--- src/rtl/cr16_exec_pkg.sv ---
`default_nettype none
// +------------------------------------------------------------------------+
// | Package     : cr16_exec_pkg                                            |
// | Description : Shared types and constants for the cr16 run-control      |
// |               block: execution state encoding and hex digit width.     |
// | Revision    : 1.0 - initial release                                    |
// +------------------------------------------------------------------------+
package cr16_exec_pkg;

  // Encoding is visible on O_STATE, so the values are fixed.
  typedef enum logic [1:0] {
    S_HALT  = 2'd0,
    S_RUN   = 2'd1,
    S_STEP  = 2'd2,
    S_BREAK = 2'd3
  } exec_state_t;

  localparam int DIGIT_BITS = 4;

endpackage : cr16_exec_pkg
`default_nettype wire

--- src/rtl/cr16_enable_divider.sv ---
`default_nettype none
// +------------------------------------------------------------------------+
// | Module      : cr16_enable_divider                                      |
// | Description : Programmable period counter. Counts 0..max(div,1)-1 while |
// |               enabled and flags the terminal count combinationally.    |
// | Ports       : clk_i   system clock                                     |
// |               rst_i   synchronous active-high reset                    |
// |               clr_i   force the counter back to 0                      |
// |               en_i    count this cycle                                 |
// |               div_i   period in clocks (0 behaves as 1)                |
// |               tc_o    terminal count reached this cycle                |
// | Revision    : 1.0 - initial release                                    |
// +------------------------------------------------------------------------+
module cr16_enable_divider #(
  parameter int P_DIV_WIDTH = 24
) (
  input  logic                   clk_i,
  input  logic                   rst_i,
  input  logic                   clr_i,
  input  logic                   en_i,
  input  logic [P_DIV_WIDTH-1:0] div_i,
  output logic                   tc_o
);

  logic [P_DIV_WIDTH-1:0] cnt_q, cnt_d;
  logic [P_DIV_WIDTH-1:0] w_last;

  // Divide-by-0 is treated as divide-by-1, so the last count is 0 either way.
  assign w_last = (div_i == '0) ? '0 : (div_i - 1'b1);

  // ">=" rather than "==" so that shrinking the period below the current
  // count terminates on the next compare instead of wrapping the counter.
  assign tc_o = en_i && (cnt_q >= w_last);

  always_comb begin
    cnt_d = cnt_q;
    if (clr_i) begin
      cnt_d = '0;
    end else if (en_i) begin
      cnt_d = tc_o ? '0 : (cnt_q + 1'b1);
    end
  end

  always_ff @(posedge clk_i) begin
    if (rst_i) begin
      cnt_q <= '0;
    end else begin
      cnt_q <= cnt_d;
    end
  end

endmodule : cr16_enable_divider
`default_nettype wire

--- src/rtl/seven_segment_hex_mapping.sv ---
`default_nettype none
// +------------------------------------------------------------------------+
// | Module      : seven_segment_hex_mapping                                |
// | Description : Combinational hex nibble to 7-segment glyph decoder.     |
// |               Segments are active high, bit 0 = a ... bit 6 = g.       |
// | Ports       : hex_i [3:0]  nibble to show                              |
// |               seg_o [6:0]  segment pattern {g,f,e,d,c,b,a}             |
// | Revision    : 1.0 - initial release                                    |
// +------------------------------------------------------------------------+
module seven_segment_hex_mapping (
  input  logic [3:0] hex_i,
  output logic [6:0] seg_o
);

  always_comb begin
    seg_o = 7'h00;
    case (hex_i)
      4'h0: seg_o = 7'h3F;
      4'h1: seg_o = 7'h06;
      4'h2: seg_o = 7'h5B;
      4'h3: seg_o = 7'h4F;
      4'h4: seg_o = 7'h66;
      4'h5: seg_o = 7'h6D;
      4'h6: seg_o = 7'h7D;
      4'h7: seg_o = 7'h07;
      4'h8: seg_o = 7'h7F;
      4'h9: seg_o = 7'h6F;
      4'hA: seg_o = 7'h77;
      4'hB: seg_o = 7'h7C;
      4'hC: seg_o = 7'h39;
      4'hD: seg_o = 7'h5E;
      4'hE: seg_o = 7'h79;
      4'hF: seg_o = 7'h71;
      default: seg_o = 7'h00;
    endcase
  end

endmodule : seven_segment_hex_mapping
`default_nettype wire

--- src/rtl/cr16_exec_ctrl.sv ---
`default_nettype none
// +------------------------------------------------------------------------+
// | Module      : cr16_exec_ctrl                                           |
// | Description : Run-control and debug display for the cr16 core. Makes   |
// |               the core clock-enable (free-run with divider, single     |
// |               step, halt), stops on a PC breakpoint, counts enables,   |
// |               latches the write-port value and drives hex digits.      |
// | Ports       : I_CLK, I_RESET            clock, sync active-high reset  |
// |               I_RUN, I_HALT, I_STEP     command pulses (HALT>RUN>STEP) |
// |               I_DIV                     enable period in clocks        |
// |               I_BREAK_EN, I_BREAK_ADDR  breakpoint arm and address     |
// |               I_PC                      current core PC                |
// |               I_PORT_WRITE, I_PORT_DATA core write port                |
// |               O_CPU_ENABLE              core clock-enable              |
// |               O_STATE                   HALT/RUN/STEP/BREAK            |
// |               O_CYCLE_COUNT             enable pulses issued           |
// |               O_DISPLAY_VALUE           last latched port value        |
// |               O_7_SEGMENT_DISPLAY       per-digit segment patterns     |
// | Revision    : 1.0 - initial release                                    |
// +------------------------------------------------------------------------+
module cr16_exec_ctrl
  import cr16_exec_pkg::*;
#(
  parameter int P_DATA_WIDTH    = 16,
  parameter int P_ADDRESS_WIDTH = 10,
  parameter int P_DIV_WIDTH     = 24,
  parameter int P_COUNT_WIDTH   = 32,
  parameter int P_START_RUNNING = 0,
  parameter int P_NUM_DIGITS    = P_DATA_WIDTH / 4
) (
  input  logic                           I_CLK,
  input  logic                           I_RESET,
  input  logic                           I_RUN,
  input  logic                           I_HALT,
  input  logic                           I_STEP,
  input  logic [P_DIV_WIDTH-1:0]         I_DIV,
  input  logic                           I_BREAK_EN,
  input  logic [P_ADDRESS_WIDTH-1:0]     I_BREAK_ADDR,
  input  logic [P_ADDRESS_WIDTH-1:0]     I_PC,
  input  logic                           I_PORT_WRITE,
  input  logic [P_DATA_WIDTH-1:0]        I_PORT_DATA,
  output logic                           O_CPU_ENABLE,
  output logic [1:0]                     O_STATE,
  output logic [P_COUNT_WIDTH-1:0]       O_CYCLE_COUNT,
  output logic [P_DATA_WIDTH-1:0]        O_DISPLAY_VALUE,
  output logic [P_NUM_DIGITS-1:0][6:0]   O_7_SEGMENT_DISPLAY
);

  localparam exec_state_t C_RESET_STATE = (P_START_RUNNING != 0) ? S_RUN : S_HALT;

  exec_state_t                state_q,  state_d;
  logic                       enable_q, enable_d;
  logic                       skip_q,   skip_d;
  // Remembers whether the pending single step was launched from BREAK.
  logic                       ret_brk_q, ret_brk_d;
  logic [P_COUNT_WIDTH-1:0]   count_q,  count_d;
  logic [P_DATA_WIDTH-1:0]    disp_q,   disp_d;

  logic w_run;
  logic w_tc;
  logic w_bp_hit;

  assign w_run    = (state_q == S_RUN);
  assign w_bp_hit = I_BREAK_EN && (I_PC == I_BREAK_ADDR);

  // Held at 0 outside RUN, so every entry into RUN starts a fresh period.
  cr16_enable_divider #(
    .P_DIV_WIDTH (P_DIV_WIDTH)
  ) u_divider (
    .clk_i (I_CLK),
    .rst_i (I_RESET),
    .clr_i (!w_run),
    .en_i  (w_run),
    .div_i (I_DIV),
    .tc_o  (w_tc)
  );

  always_comb begin
    state_d   = state_q;
    enable_d  = 1'b0;
    skip_d    = skip_q;
    ret_brk_d = ret_brk_q;
    case (state_q)
      S_HALT: begin
        if (I_HALT) begin
          state_d = S_HALT;
        end else if (I_RUN) begin
          state_d = S_RUN;
        end else if (I_STEP) begin
          state_d   = S_STEP;
          ret_brk_d = 1'b0;
        end
      end
      S_RUN: begin
        if (I_HALT) begin
          state_d = S_HALT;
        end else if (w_tc) begin
          // skip lets the first pulse after a resume execute the
          // breakpoint PC instead of re-trapping on it.
          if (w_bp_hit && !skip_q) begin
            state_d = S_BREAK;
          end else begin
            enable_d = 1'b1;
            skip_d   = 1'b0;
          end
        end
      end
      S_STEP: begin
        enable_d = 1'b1;
        state_d  = ret_brk_q ? S_BREAK : S_HALT;
      end
      S_BREAK: begin
        if (I_HALT) begin
          state_d = S_HALT;
        end else if (I_RUN) begin
          state_d = S_RUN;
          skip_d  = 1'b1;
        end else if (I_STEP) begin
          state_d   = S_STEP;
          ret_brk_d = 1'b1;
        end
      end
      default: state_d = C_RESET_STATE;
    endcase
  end

  assign count_d = count_q + P_COUNT_WIDTH'(enable_q);
  // A strobe only means something while the core is actually clocked.
  assign disp_d  = (I_PORT_WRITE && enable_q) ? I_PORT_DATA : disp_q;

  always_ff @(posedge I_CLK) begin
    if (I_RESET) begin
      state_q   <= C_RESET_STATE;
      enable_q  <= 1'b0;
      skip_q    <= 1'b0;
      ret_brk_q <= 1'b0;
      count_q   <= '0;
      disp_q    <= '0;
    end else begin
      state_q   <= state_d;
      enable_q  <= enable_d;
      skip_q    <= skip_d;
      ret_brk_q <= ret_brk_d;
      count_q   <= count_d;
      disp_q    <= disp_d;
    end
  end

  assign O_CPU_ENABLE    = enable_q;
  assign O_STATE         = state_q;
  assign O_CYCLE_COUNT   = count_q;
  assign O_DISPLAY_VALUE = disp_q;

  for (genvar gi = 0; gi < P_NUM_DIGITS; gi++) begin : g_digit
    if ((gi + 1) * DIGIT_BITS <= P_DATA_WIDTH) begin : g_map
      seven_segment_hex_mapping u_hex (
        .hex_i (disp_q[gi*DIGIT_BITS +: DIGIT_BITS]),
        .seg_o (O_7_SEGMENT_DISPLAY[gi])
      );
    end else begin : g_blank
      // Digits beyond the data width have nothing to show.
      assign O_7_SEGMENT_DISPLAY[gi] = 7'h00;
    end
  end

endmodule : cr16_exec_ctrl
`default_nettype wire

--- config.mk ---
export PLATFORM = asap7
export DESIGN_NAME = cr16_exec_ctrl
export DESIGN_NICKNAME = d
export VERILOG_FILES = /design/src/rtl/cr16_exec_pkg.sv /design/src/rtl/cr16_enable_divider.sv /design/src/rtl/seven_segment_hex_mapping.sv /design/src/rtl/cr16_exec_ctrl.sv
export SDC_FILE = /design/constraint.sdc
export NUM_CORES = 1
export LEC_CHECK = 0
export BUFFER_PORTS_ARGS = -buffer_cell BUFx3_ASAP7_75t_R
export CAP_MARGIN = 20
export CORE_MARGIN = 1
export CORE_UTILIZATION = 50
export CORNER = WC
export CTS_CLUSTER_DIAMETER = 50
export DETAILED_ROUTE_END_ITERATION = 8
export PLACE_DENSITY = 0.75
export SLEW_MARGIN = 10
export SYNTH_ARGS = -nofsm -noshare
export SYNTH_HDL_FRONTEND = slang
export SYNTH_HIERARCHICAL = 1
export SYNTH_MINIMUM_KEEP_SIZE = 0
export SYNTH_SLANG_ARGS = --single-unit
--- constraint.sdc ---
# times in ps, capacitances in fF
create_clock -name I_CLK -period 1820 [get_ports I_CLK]
set_input_delay 0 -clock I_CLK [delete_from_list [all_inputs] [get_ports I_CLK]]
set_output_delay 0 -clock I_CLK [all_outputs]
set_load 10 [all_outputs]
Word-level counts from Yosys, hierarchy flattened
Memory sizes are Yosys's and may differ from the RTL's. A register that Yosys moved wholly into a read port is not among the register bits.
Cells that the tools add are included.
{"block": "totals", "mem_bits_ro": 448, "reg_bits": 77, "n_memories": 4, "in_bits": 67}
{"memory": "(no name shown)", "words": 16, "word_bits": 7, "read_ports": 1, "rd_ports_with_merged_regs": 1, "write_ports": 0, "line_no": "seven_segment_hex_mapping.sv:17", "source": "case (hex_i)"}
{"memory": "(no name shown)", "words": 16, "word_bits": 7, "read_ports": 1, "rd_ports_with_merged_regs": 1, "write_ports": 0, "line_no": "seven_segment_hex_mapping.sv:17"}
{"memory": "(no name shown)", "words": 16, "word_bits": 7, "read_ports": 1, "rd_ports_with_merged_regs": 1, "write_ports": 0, "line_no": "seven_segment_hex_mapping.sv:17"}
{"memory": "(no name shown)", "words": 16, "word_bits": 7, "read_ports": 1, "rd_ports_with_merged_regs": 1, "write_ports": 0, "line_no": "seven_segment_hex_mapping.sv:17"}
{"block": "op_classes", "n_eq_ne": 17, "bitwise_logic": 1, "add_sub_neg": 3, "n_mux": 34, "reduce_logical": 14, "magnitude_cmp": 1}
{"cell": "$add A32 B1 Y32", "count": 1}
{"cell": "$mux W4", "count": 8}
{"cell": "$add A24 B1 Y24 const B", "count": 1}
{"cell": "$ge A24 B24 Y1", "count": 1}
{"cell": "$logic_not A24 Y1", "count": 1}
{"cell": "$mux W24", "count": 1}
{"cell": "$sub A24 B1 Y24 const B", "count": 1}
{"cell": "$ne A2 B2 Y1 const B", "count": 10}
{"cell": "$mux W1", "count": 14}
{"cell": "$mux W2", "count": 7}
{"cell": "$eq A10 B10 Y1", "count": 1}
{"cell": "$reduce_and A7 Y1", "count": 1}
{"cell": "$ne A3 B3 Y1 const B", "count": 2}
{"cell": "$pmux W1 S2", "count": 3}
{"cell": "$pmux W2 S3", "count": 1}
{"cell": "$reduce_and A6 Y1", "count": 1}
{"cell": "$eq A2 B2 Y1 const B", "count": 2}
{"cell": "$logic_and A1 B1 Y1", "count": 4}
{"cell": "$ne A4 B1 Y1 const B", "count": 1}
{"cell": "$reduce_bool A2 Y1", "count": 2}
{"cell": "$reduce_and A3 Y1", "count": 1}
{"cell": "$reduce_or A3 Y1", "count": 1}
{"cell": "$eq A2 B1 Y1 const B", "count": 1}
{"cell": "$logic_not A2 Y1", "count": 1}
{"cell": "3 further kinds", "count": 3}

Longest topological paths before layout
Gate-level depths: netlist of run 1.
{"block": "depth", "ltp_word": 7, "depth_mapped": 17}

By module
Netlist of run 1, hierarchy kept.
{"mod": "cr16_exec_ctrl", "cells_each": 305, "seq_area_each_um2": 15.455, "instances": 1, "area_per_inst_um2": 37.646}
{"mod": "cr16_enable_divider", "cells_each": 303, "seq_area_each_um2": 6.998, "instances": 1, "area_per_inst_um2": 36.319}
{"mod": "seven_segment_hex_mapping (g_digit[0].g_map.u_hex ...)", "cells_each": 36, "seq_area_each_um2": 0.000, "instances": 3, "area_per_inst_um2": 3.528}
{"mod": "seven_segment_hex_mapping (g_digit[1].g_map.u_hex)", "cells_each": 36, "seq_area_each_um2": 0.000, "instances": 1, "area_per_inst_um2": 3.630}

Least setup slack after synthesis of run 1
Ideal clock, no wire load.
{"block": "synth_path", "path_kind": "reg2reg", "startpoint": "register state_q[0], in the netlist O_STATE[0]", "endpoint": "register u_divider.cnt_q[18]", "period_less_slack_ps": 851.2, "stages_incl_launch_ff": 16, "setup_time_ps": 29.5, "slack_ps": 968.8, "path_buffers": 2, "arrival_ps": 821.7, "path_cell_list": "DFFHQNx1 > BUFx3 > INVx1 > NAND2x1 > INVx1 > INVx1 > OR3x1 > OR2x2 > OR3x1 > BUFx2 > OR4x1 > OR3x1 > OR3x1 > OR2x2 > XOR2x2 > AND3x1"}
{"block": "synth_via", "elab_chain_cells": 3, "word_cells_on_any_way": 4, "cone_classes": "eq/ne: 1; bitwise: 1; reduce/logical: 2"}
{"element": "start: declaration", "line_no": "cr16_exec_ctrl.sv:51", "source": "exec_state_t state_q, state_d;"}
{"element": "start signal: assignment", "line_no": "cr16_exec_ctrl.sv:140", "source": "state_q <= state_d;"}
{"element": "$eq A2 B1 Y1 (*)", "line_no": "cr16_exec_ctrl.sv:63", "source": "assign w_run = (state_q == S_RUN);"}
{"element": "via w_run", "line_no": "cr16_exec_ctrl.sv:59", "source": "logic w_run;"}
{"element": "$logic_and A1 B1 Y1 or $not A1 Y1 (tied branches)"}
{"element": "$reduce_or A3 Y1 (no line) (*)"}
{"element": "end signal: assignment", "line_no": "cr16_enable_divider.sv:48", "source": "cnt_q <= cnt_d;"}
{"element": "end: declaration", "line_no": "cr16_enable_divider.sv:25", "source": "logic [P_DIV_WIDTH-1:0] cnt_q, cnt_d;"}
The timed path passes the listed nets; every way through them passes the cells marked *.
A chain may end at the register's enable or synchronous reset.

Worst setup path after layout of run 1
{"block": "layout_path", "startpoint": "input port I_DIV[1]", "endpoint": "register state_q[0], in the netlist O_STATE[0]"}
{"block": "layout_via", "elab_chain_cells": 6, "word_cells_on_any_way": 7, "cone_classes": "add/sub: 1; order compare: 1; eq/ne: 1; mux: 1; reduce/logical: 3"}
{"element": "start: declaration", "line_no": "cr16_exec_ctrl.sv:36", "source": "input logic [P_DIV_WIDTH-1:0] I_DIV,"}
{"element": "$sub A24 B1 Y24 or $logic_not A24 Y1 (tied branches)", "line_no": "cr16_enable_divider.sv:29", "source": "assign w_last = (div_i == '0) ? '0 : (div_i - 1'b1);"}
{"element": "$mux W24 (*)", "line_no": "cr16_enable_divider.sv:29"}
{"element": "$ge A24 B24 Y1 (*)", "line_no": "cr16_enable_divider.sv:33", "source": "assign tc_o = en_i && (cnt_q >= w_last);"}
{"element": "$logic_and A1 B1 Y1 (*)", "line_no": "cr16_enable_divider.sv:33"}
{"element": "via w_tc", "line_no": "cr16_exec_ctrl.sv:60", "source": "logic w_tc;"}
{"element": "$ne A3 B3 Y1 (no line) (*)"}
{"element": "$reduce_and A3 Y1 (no line) (*)"}
Marked as above.

==> flow_summary.ini, run 1 <==
[detailed_routing]
m3_wirelength_um = 912
num_vias = 7152
routed_via_density = 7.202
m4WireLength_um = 178
drt-m2-wl_um = 669
routedWlPerCell_um = 1.828
route.detailed.drc = 0
firstDrtPassIters = 4
drt_iter0_drc = 226
wl_um = 1815
antenna_left = 0

[power_and_ir_drop]
finalPower_mw = 0.09243
p_per_area_mw_per_mm2 = 889.1
irDropWorstVdd_mv = 0.4178
p_leak_nw = 1472

[placement]
io_buffers = 145
gp_congestion = 0.5528
postPlaceCellArea_um2 = 97.57
hpwl_um = 1368
dp.cells = 920

[setup_path]
endpoint_kind = flip-flop
cp_data_arrival_time_ps = 916
required_ps = 1886
path_class = in2reg
worstPathMaxFanout = 25
reg2regPathDepth = 13
cp-start-kind = input pin

[clock_tree]
clockBufferDepth = 2
cts.repair.resized = 0
ctsHoldBuffers = 47
h-tree-depth = 3
clk_latency_ps = 95
clockRootBuffer = BUFx4
cts.clk_slew.worst_paths_ps = 35
cts-buffers-inserted = 9
tritoncts = built
numClockSinks = 77
postCtsSetupBuffers = 0

[logic_synthesis]
synth_comb_area_leader = simple AND/OR/NAND/NOR gates
seq_area_frac_synth_pct = 25.46
synth_cells = 752
synthAdderAreaFrac_pct = 1.190
synth_area_um2 = 88.18
synth_compound_area_share_pct = 23.79
synth_top_area_share_pct = 25.46
syn_nets = 819
ys_seq_elements = 77
synth-main-ff-cell = DFFHQNx1
synth.area.top_cells = DFFHQNx1 25%, OR3x1 6.5%, OA211x2 6.3%, XNOR2x2 5.6%, OR4x1 5.0%
synth_area_per_cell_um2 = 0.1173
synth-xor-area-share_pct = 8.185
yosys.area_share.simple_pct = 29.56
yosysTopAreaCell = DFFHQNx1
async_reset_ff_share_pct = 0
ys_types = 44
yosys_warnings = 37

[worst_hold_path]
min_path_type = in2reg
whs_path_depth = 5

[run]
maxCapViolCount = 0

[global_routing]
grt_max_degree = 47
grt.total_usage_pct = 9.281
globalRoute.totalOverflow = 0
grt_pass1_vias = 6644
grt_pass1_wl_um = 2956

[cells_and_area]
antenna-diode-count = 0
final_common_cell = BUFx3
layout_common_cells = 145 x BUFx3, 88 x INVx1, 77 x DFFHQNx1
fin_area_um2 = 104.0
nNetsFinal = 959
fin_util_pct = 60.63
stdcell_count = 993
synthToLayoutAreaGrowth_pct = 17.89
layout-drive-gt1-share_pct = 46.15

[timing]
fmax_mhz = 1177
setup_viol = 0
min_period_ps = 849.9
rsz0062_at_grt = no
worst_pin_slew_ps = 240.2
period_share_pct = 46.70
drv_slew = 0
finClkSkew_ps = 7.500
relSlewSlack_pct = 24.95
fin_tns_setup_ps = 0
hold_viol = 0

[outcome]
status = completed

[die]
rows = 48
initial_core_util_pct = 51.43
die_h_um = 15.28
core_area_um2 = 171.5
floorplan.die.width_um = 15.28
die_area_um2 = 233.5
ios = 146
## report_power, final
| part | internal, mW | leakage [nW] | switching [mW] |
|---|---|---|---|
| clock | 0.0174 | 41.4 | 0.0140 |
| sequential | 0.0397 | 194 | 0.000270 |
| combinational | 0.00924 | 1240 | 0.0103 |
| total | 0.0663 | 1470 | 0.0246 |
## metrics by stage
step | hold WS (ps) | worst slack, ps
after floorplan | 22.77 | 968.8
after global placement | 37.77 | 897.3
after detailed placement | 40.26 | 883.3
after CTS | 0.4672 | 978.4
after global routing | 0.09524 | 943.7
final | 3.718 | 970.1
## Yosys cell counts, types with 4 or more instances
cell	instances
AO21x1	35
AOI211x1	7
INVx1	89
DFFHQNx1	77
OR5x1	10
AO221x1	4
NAND2x1	28
OR4x1	43
BUFx6f	7
INVx2	4
OR2x2	23
OA21x2	22
OR3x1	66
AOI21x1	10
XNOR2x2	31
OR4x2	4
BUFx3	10
OA31x2	5
AND2x2	19
XOR2x2	14
AO32x1	4
AND3x2	6
OAI21x1	29
BUFx2	53
AND3x1	39
OA211x2	48
MAJx2	8
OA22x2	4
AND4x1	17
NOR2x1	15
## cells by family after synthesis
kind of cell	Yosys count
flip-flops	77
AND/OR/NAND/NOR	277
XOR/XNOR	45
AO/OA/AOI/OAI	177
buffers and inverters	168
adder cells (fa/ha/maj)	8
## critical path: stages
cell and delay (ps):
BUFx3 29, OR5x1 136, OR5x1 150, OR3x1 106, OA211x2 83, OR5x1 82, OR3x1 46, OA21x2 36
AO21x1 30, AO21x2 79, INVx1 36, AND3x1 45, OAI21x1 21, AOI211x1 24
## metal layers
metal / GRT usage (%) / up-vias / share of wire [%]
M7: 0 / - / 0
M6: 0 / 0 / 0
M5: 2.038 / 0 / 3.0
M4: 3.538 / 73 / 9.8
M3: 19.09 / 369 / 50
M2: 20.35 / 3782 / 37
M1: - / 2928 / -
## state kept, by name, indices dropped and copies added, names as in the netlist
signal / count
O_CYCLE_COUNT: 32
O_CPU_ENABLE: 1
O_STATE: 2
u_divider/cnt_q: 24
skip_q: 1
O_DISPLAY_VALUE: 16
ret_brk_q: 1
## area by class of cell
class	count	area, µm²
fillers	877	67.51
multi-input cells	507	55.32
flip-flops and latches	77	22.45
repair buffers	202	16.84
inverters	95	4.316
well taps	96	2.799
clock buffers	13	1.983
clock inverters	3	0.2479
## worst paths after layout
check	start	endpoint	slack, ps
setup / recovery	I_DIV[1]	O_STATE[0]$_SDFFE_PP0P_	970
hold / removal	I_STEP	O_STATE[0]$_SDFFE_PP0P_	4
hold reg to reg	O_CYCLE_COUNT[27]$_SDFF_PP0_	O_CYCLE_COUNT[27]$_SDFF_PP0_	94
setup reg to reg	O_STATE[0]$_SDFFE_PP0P_	u_divider/cnt_q[18]$_SDFFE_PP0P_	977
(Power assumes the default switching activity.)
==> run 2: changes to the inputs <==
- clock period: 1820 -> 850 ps (I/O delays scaled with it)
==> flow_summary.ini, run 2 (same netlist as run 1, synthesis figures left out) <==
[setup_path]
ff2ff_setup_slack_ps = 92
cp_data_arrival_time_ps = 828
max_stage_delay_ps = 114
crit_chain = NAND2x1 > INVx1 > INVx1 > OR3x1 > OR2x2 > OR3x1 > OR4x1 > OR3x1 > OR3x1 > OR2x2 > XOR2x2 > AND3x1
worst-path-stages = 12
reg2reg_to = u_divider/cnt_q[18]$_SDFFE_PP0P_
path_delay_family = simple AND/OR/NAND/NOR gates
path_class = reg2reg
slowest_stage = DFFHQNx1
worstPathMaxFanout = 6
crit_buf_inv = 2
cp-start-kind = flip-flop
cp-endpoint = u_divider/cnt_q[18]$_SDFFE_PP0P_
reg2regPathDepth = 12
cp-startpoint = O_STATE[1]$_SDFFE_PP0P_
endpoint_kind = flip-flop
r2r-start = O_STATE[1]$_SDFFE_PP0P_
required_ps = 920
crit_top_cell = OR3x1

[detailed_routing]
firstDrtPassIters = 4
num_vias = 7248
routed_via_density = 7.351
wl_um = 1824
drt_iter0_drc = 240
routedWlPerCell_um = 1.850
route.detailed.drc = 0
antenna_left = 0

[global_routing]
busiest_layer = M2
gr-usage-m2_pct = 20.49
grt_pass1_vias = 6745
grt.total_usage_pct = 9.441
use_m4_pct = 3.933
gr-usage-m3_pct = 19.40
grt_max_degree = 47
grt_pass1_wl_um = 2991
globalRoute.totalOverflow = 0

[timing]
setup_viol = 0
period_share_pct = 89.21
relSlewSlack_pct = 23.99
hold_ws_ps = 5.681
drv_slew = 0
rsz0062_at_grt = no
layout_setup_ws_ps = 91.71
fmax_mhz = 1319
finClkSkew_ps = 6.705
min_period_ps = 758.3
hold_viol = 0
fin_tns_setup_ps = 0
worst_pin_slew_ps = 243.2

[die]
die_area_um2 = 233.5
initial_core_util_pct = 51.43
rows = 48
floorplan.die.width_um = 15.28
die_h_um = 15.28
core_area_um2 = 171.5
ios = 146

[cells_and_area]
layout-drive-gt1-share_pct = 45.84
fillerInstances = 872
synthToLayoutAreaGrowth_pct = 16.82
antenna-diode-count = 0
nNetsFinal = 954
fin_util_pct = 60.08
layout_common_cells = 145 x BUFx3, 87 x INVx1, 77 x DFFHQNx1
largest_reg_flops = 32
final_common_cell = BUFx3

[clock_tree]
cts-buffers-inserted = 9
cts.clk_slew.worst_paths_ps = 35
h-tree-depth = 3
clockBufferDepth = 2
clk_latency_ps = 92
tritoncts = built
clockRootBuffer = BUFx4
postCtsSetupBuffers = 0
ctsHoldBuffers = 45
cts.repair.resized = 0
numClockSinks = 77

[power_and_ir_drop]
p_leak_nw = 1453
p_per_area_mw_per_mm2 = 1775
irDropWorstVdd_mv = 0.7813
finalPower_mw = 0.1828

[outcome]
status = completed

[placement]
place_ws_ps = 51.29
io_buffers = 145
hpwl_um = 1389
gp_congestion = 0.5497

[worst_hold_path]
min_path_type = in2reg

[run]
maxCapViolCount = 0
-- run 2: changes by cell type in the layout (fill, tap and decap cells not counted) --
cell and delta:
BUFx10 +2, BUFx24 -2, BUFx4f +1, INVx1 -1, INVx2 +1, INVx5 -1
INVx3 -2, BUFx2 -5
-- run 2: worst min-delay path by stage --
stage | start | end | cells past startpoint
2_1_floorplan | I_STEP | ret_brk_q$_SDFFE_PP0P_ | 2
3_3_place_gp | I_RESET | ret_brk_q$_SDFFE_PP0P_ | 2
3_5_place_dp | I_RESET | ret_brk_q$_SDFFE_PP0P_ | 2
4_1_cts | I_PORT_DATA[2] | O_DISPLAY_VALUE[2]$_SDFFE_PP0P_ | 4
5_1_grt | I_PORT_DATA[1] | O_DISPLAY_VALUE[1]$_SDFFE_PP0P_ | 4
6_report | I_PORT_DATA[1] | O_DISPLAY_VALUE[1]$_SDFFE_PP0P_ | 4
-- run 2: metal layers --
layer,share of wire (%),wire length (µm)
M3,49,899
M6,0,0
M5,3.2,58
M4,11,207
M2,36,659
M7,0,0
-- run 2: where the power goes --
part           internal, mW  leakage (nW)  total, mW  switching [mW]
registers            0.0851           194     0.0858        0.000433
logic                0.0197          1230     0.0431          0.0222
clock network        0.0268          28.1     0.0539          0.0271
total                 0.132          1450      0.183          0.0498
-- run 2: stage by stage --
| step | area [µm²] | instances |
|---|---|---|
| final | 103.0 | 986 |
| after detailed placement | 97.95 | 925 |
| after floorplan | 88.19 | 752 |
| after global routing | 103.0 | 986 |
| after CTS | 102.9 | 984 |
| after global placement | 97.95 | 925 |
-- run 2: final cells by class --
| cell class | count | area (µm²) | area share [%] |
|---|---|---|---|
| Tap cell | 96 | 2.799 | 2.718 |
| Sequential cell | 77 | 22.45 | 21.80 |
| Timing Repair Buffer | 197 | 16.48 | 15.99 |
| Inverter | 95 | 4.330 | 4.204 |
| Multi-Input combinational cell | 507 | 55.32 | 53.70 |
| Clock buffer | 14 | 1.633 | 1.585 |
-- run 2: worst reg2reg max path, stage by stage (launching register included) --
cell	delay [ps]
DFFHQNx1	114
NAND2x1	33
INVx1	31
INVx1	35
OR3x1	60
OR2x2	50
OR3x1	52
OR4x1	86
OR3x1	80
OR3x1	67
OR2x2	46
XOR2x2	50
AND3x1	36
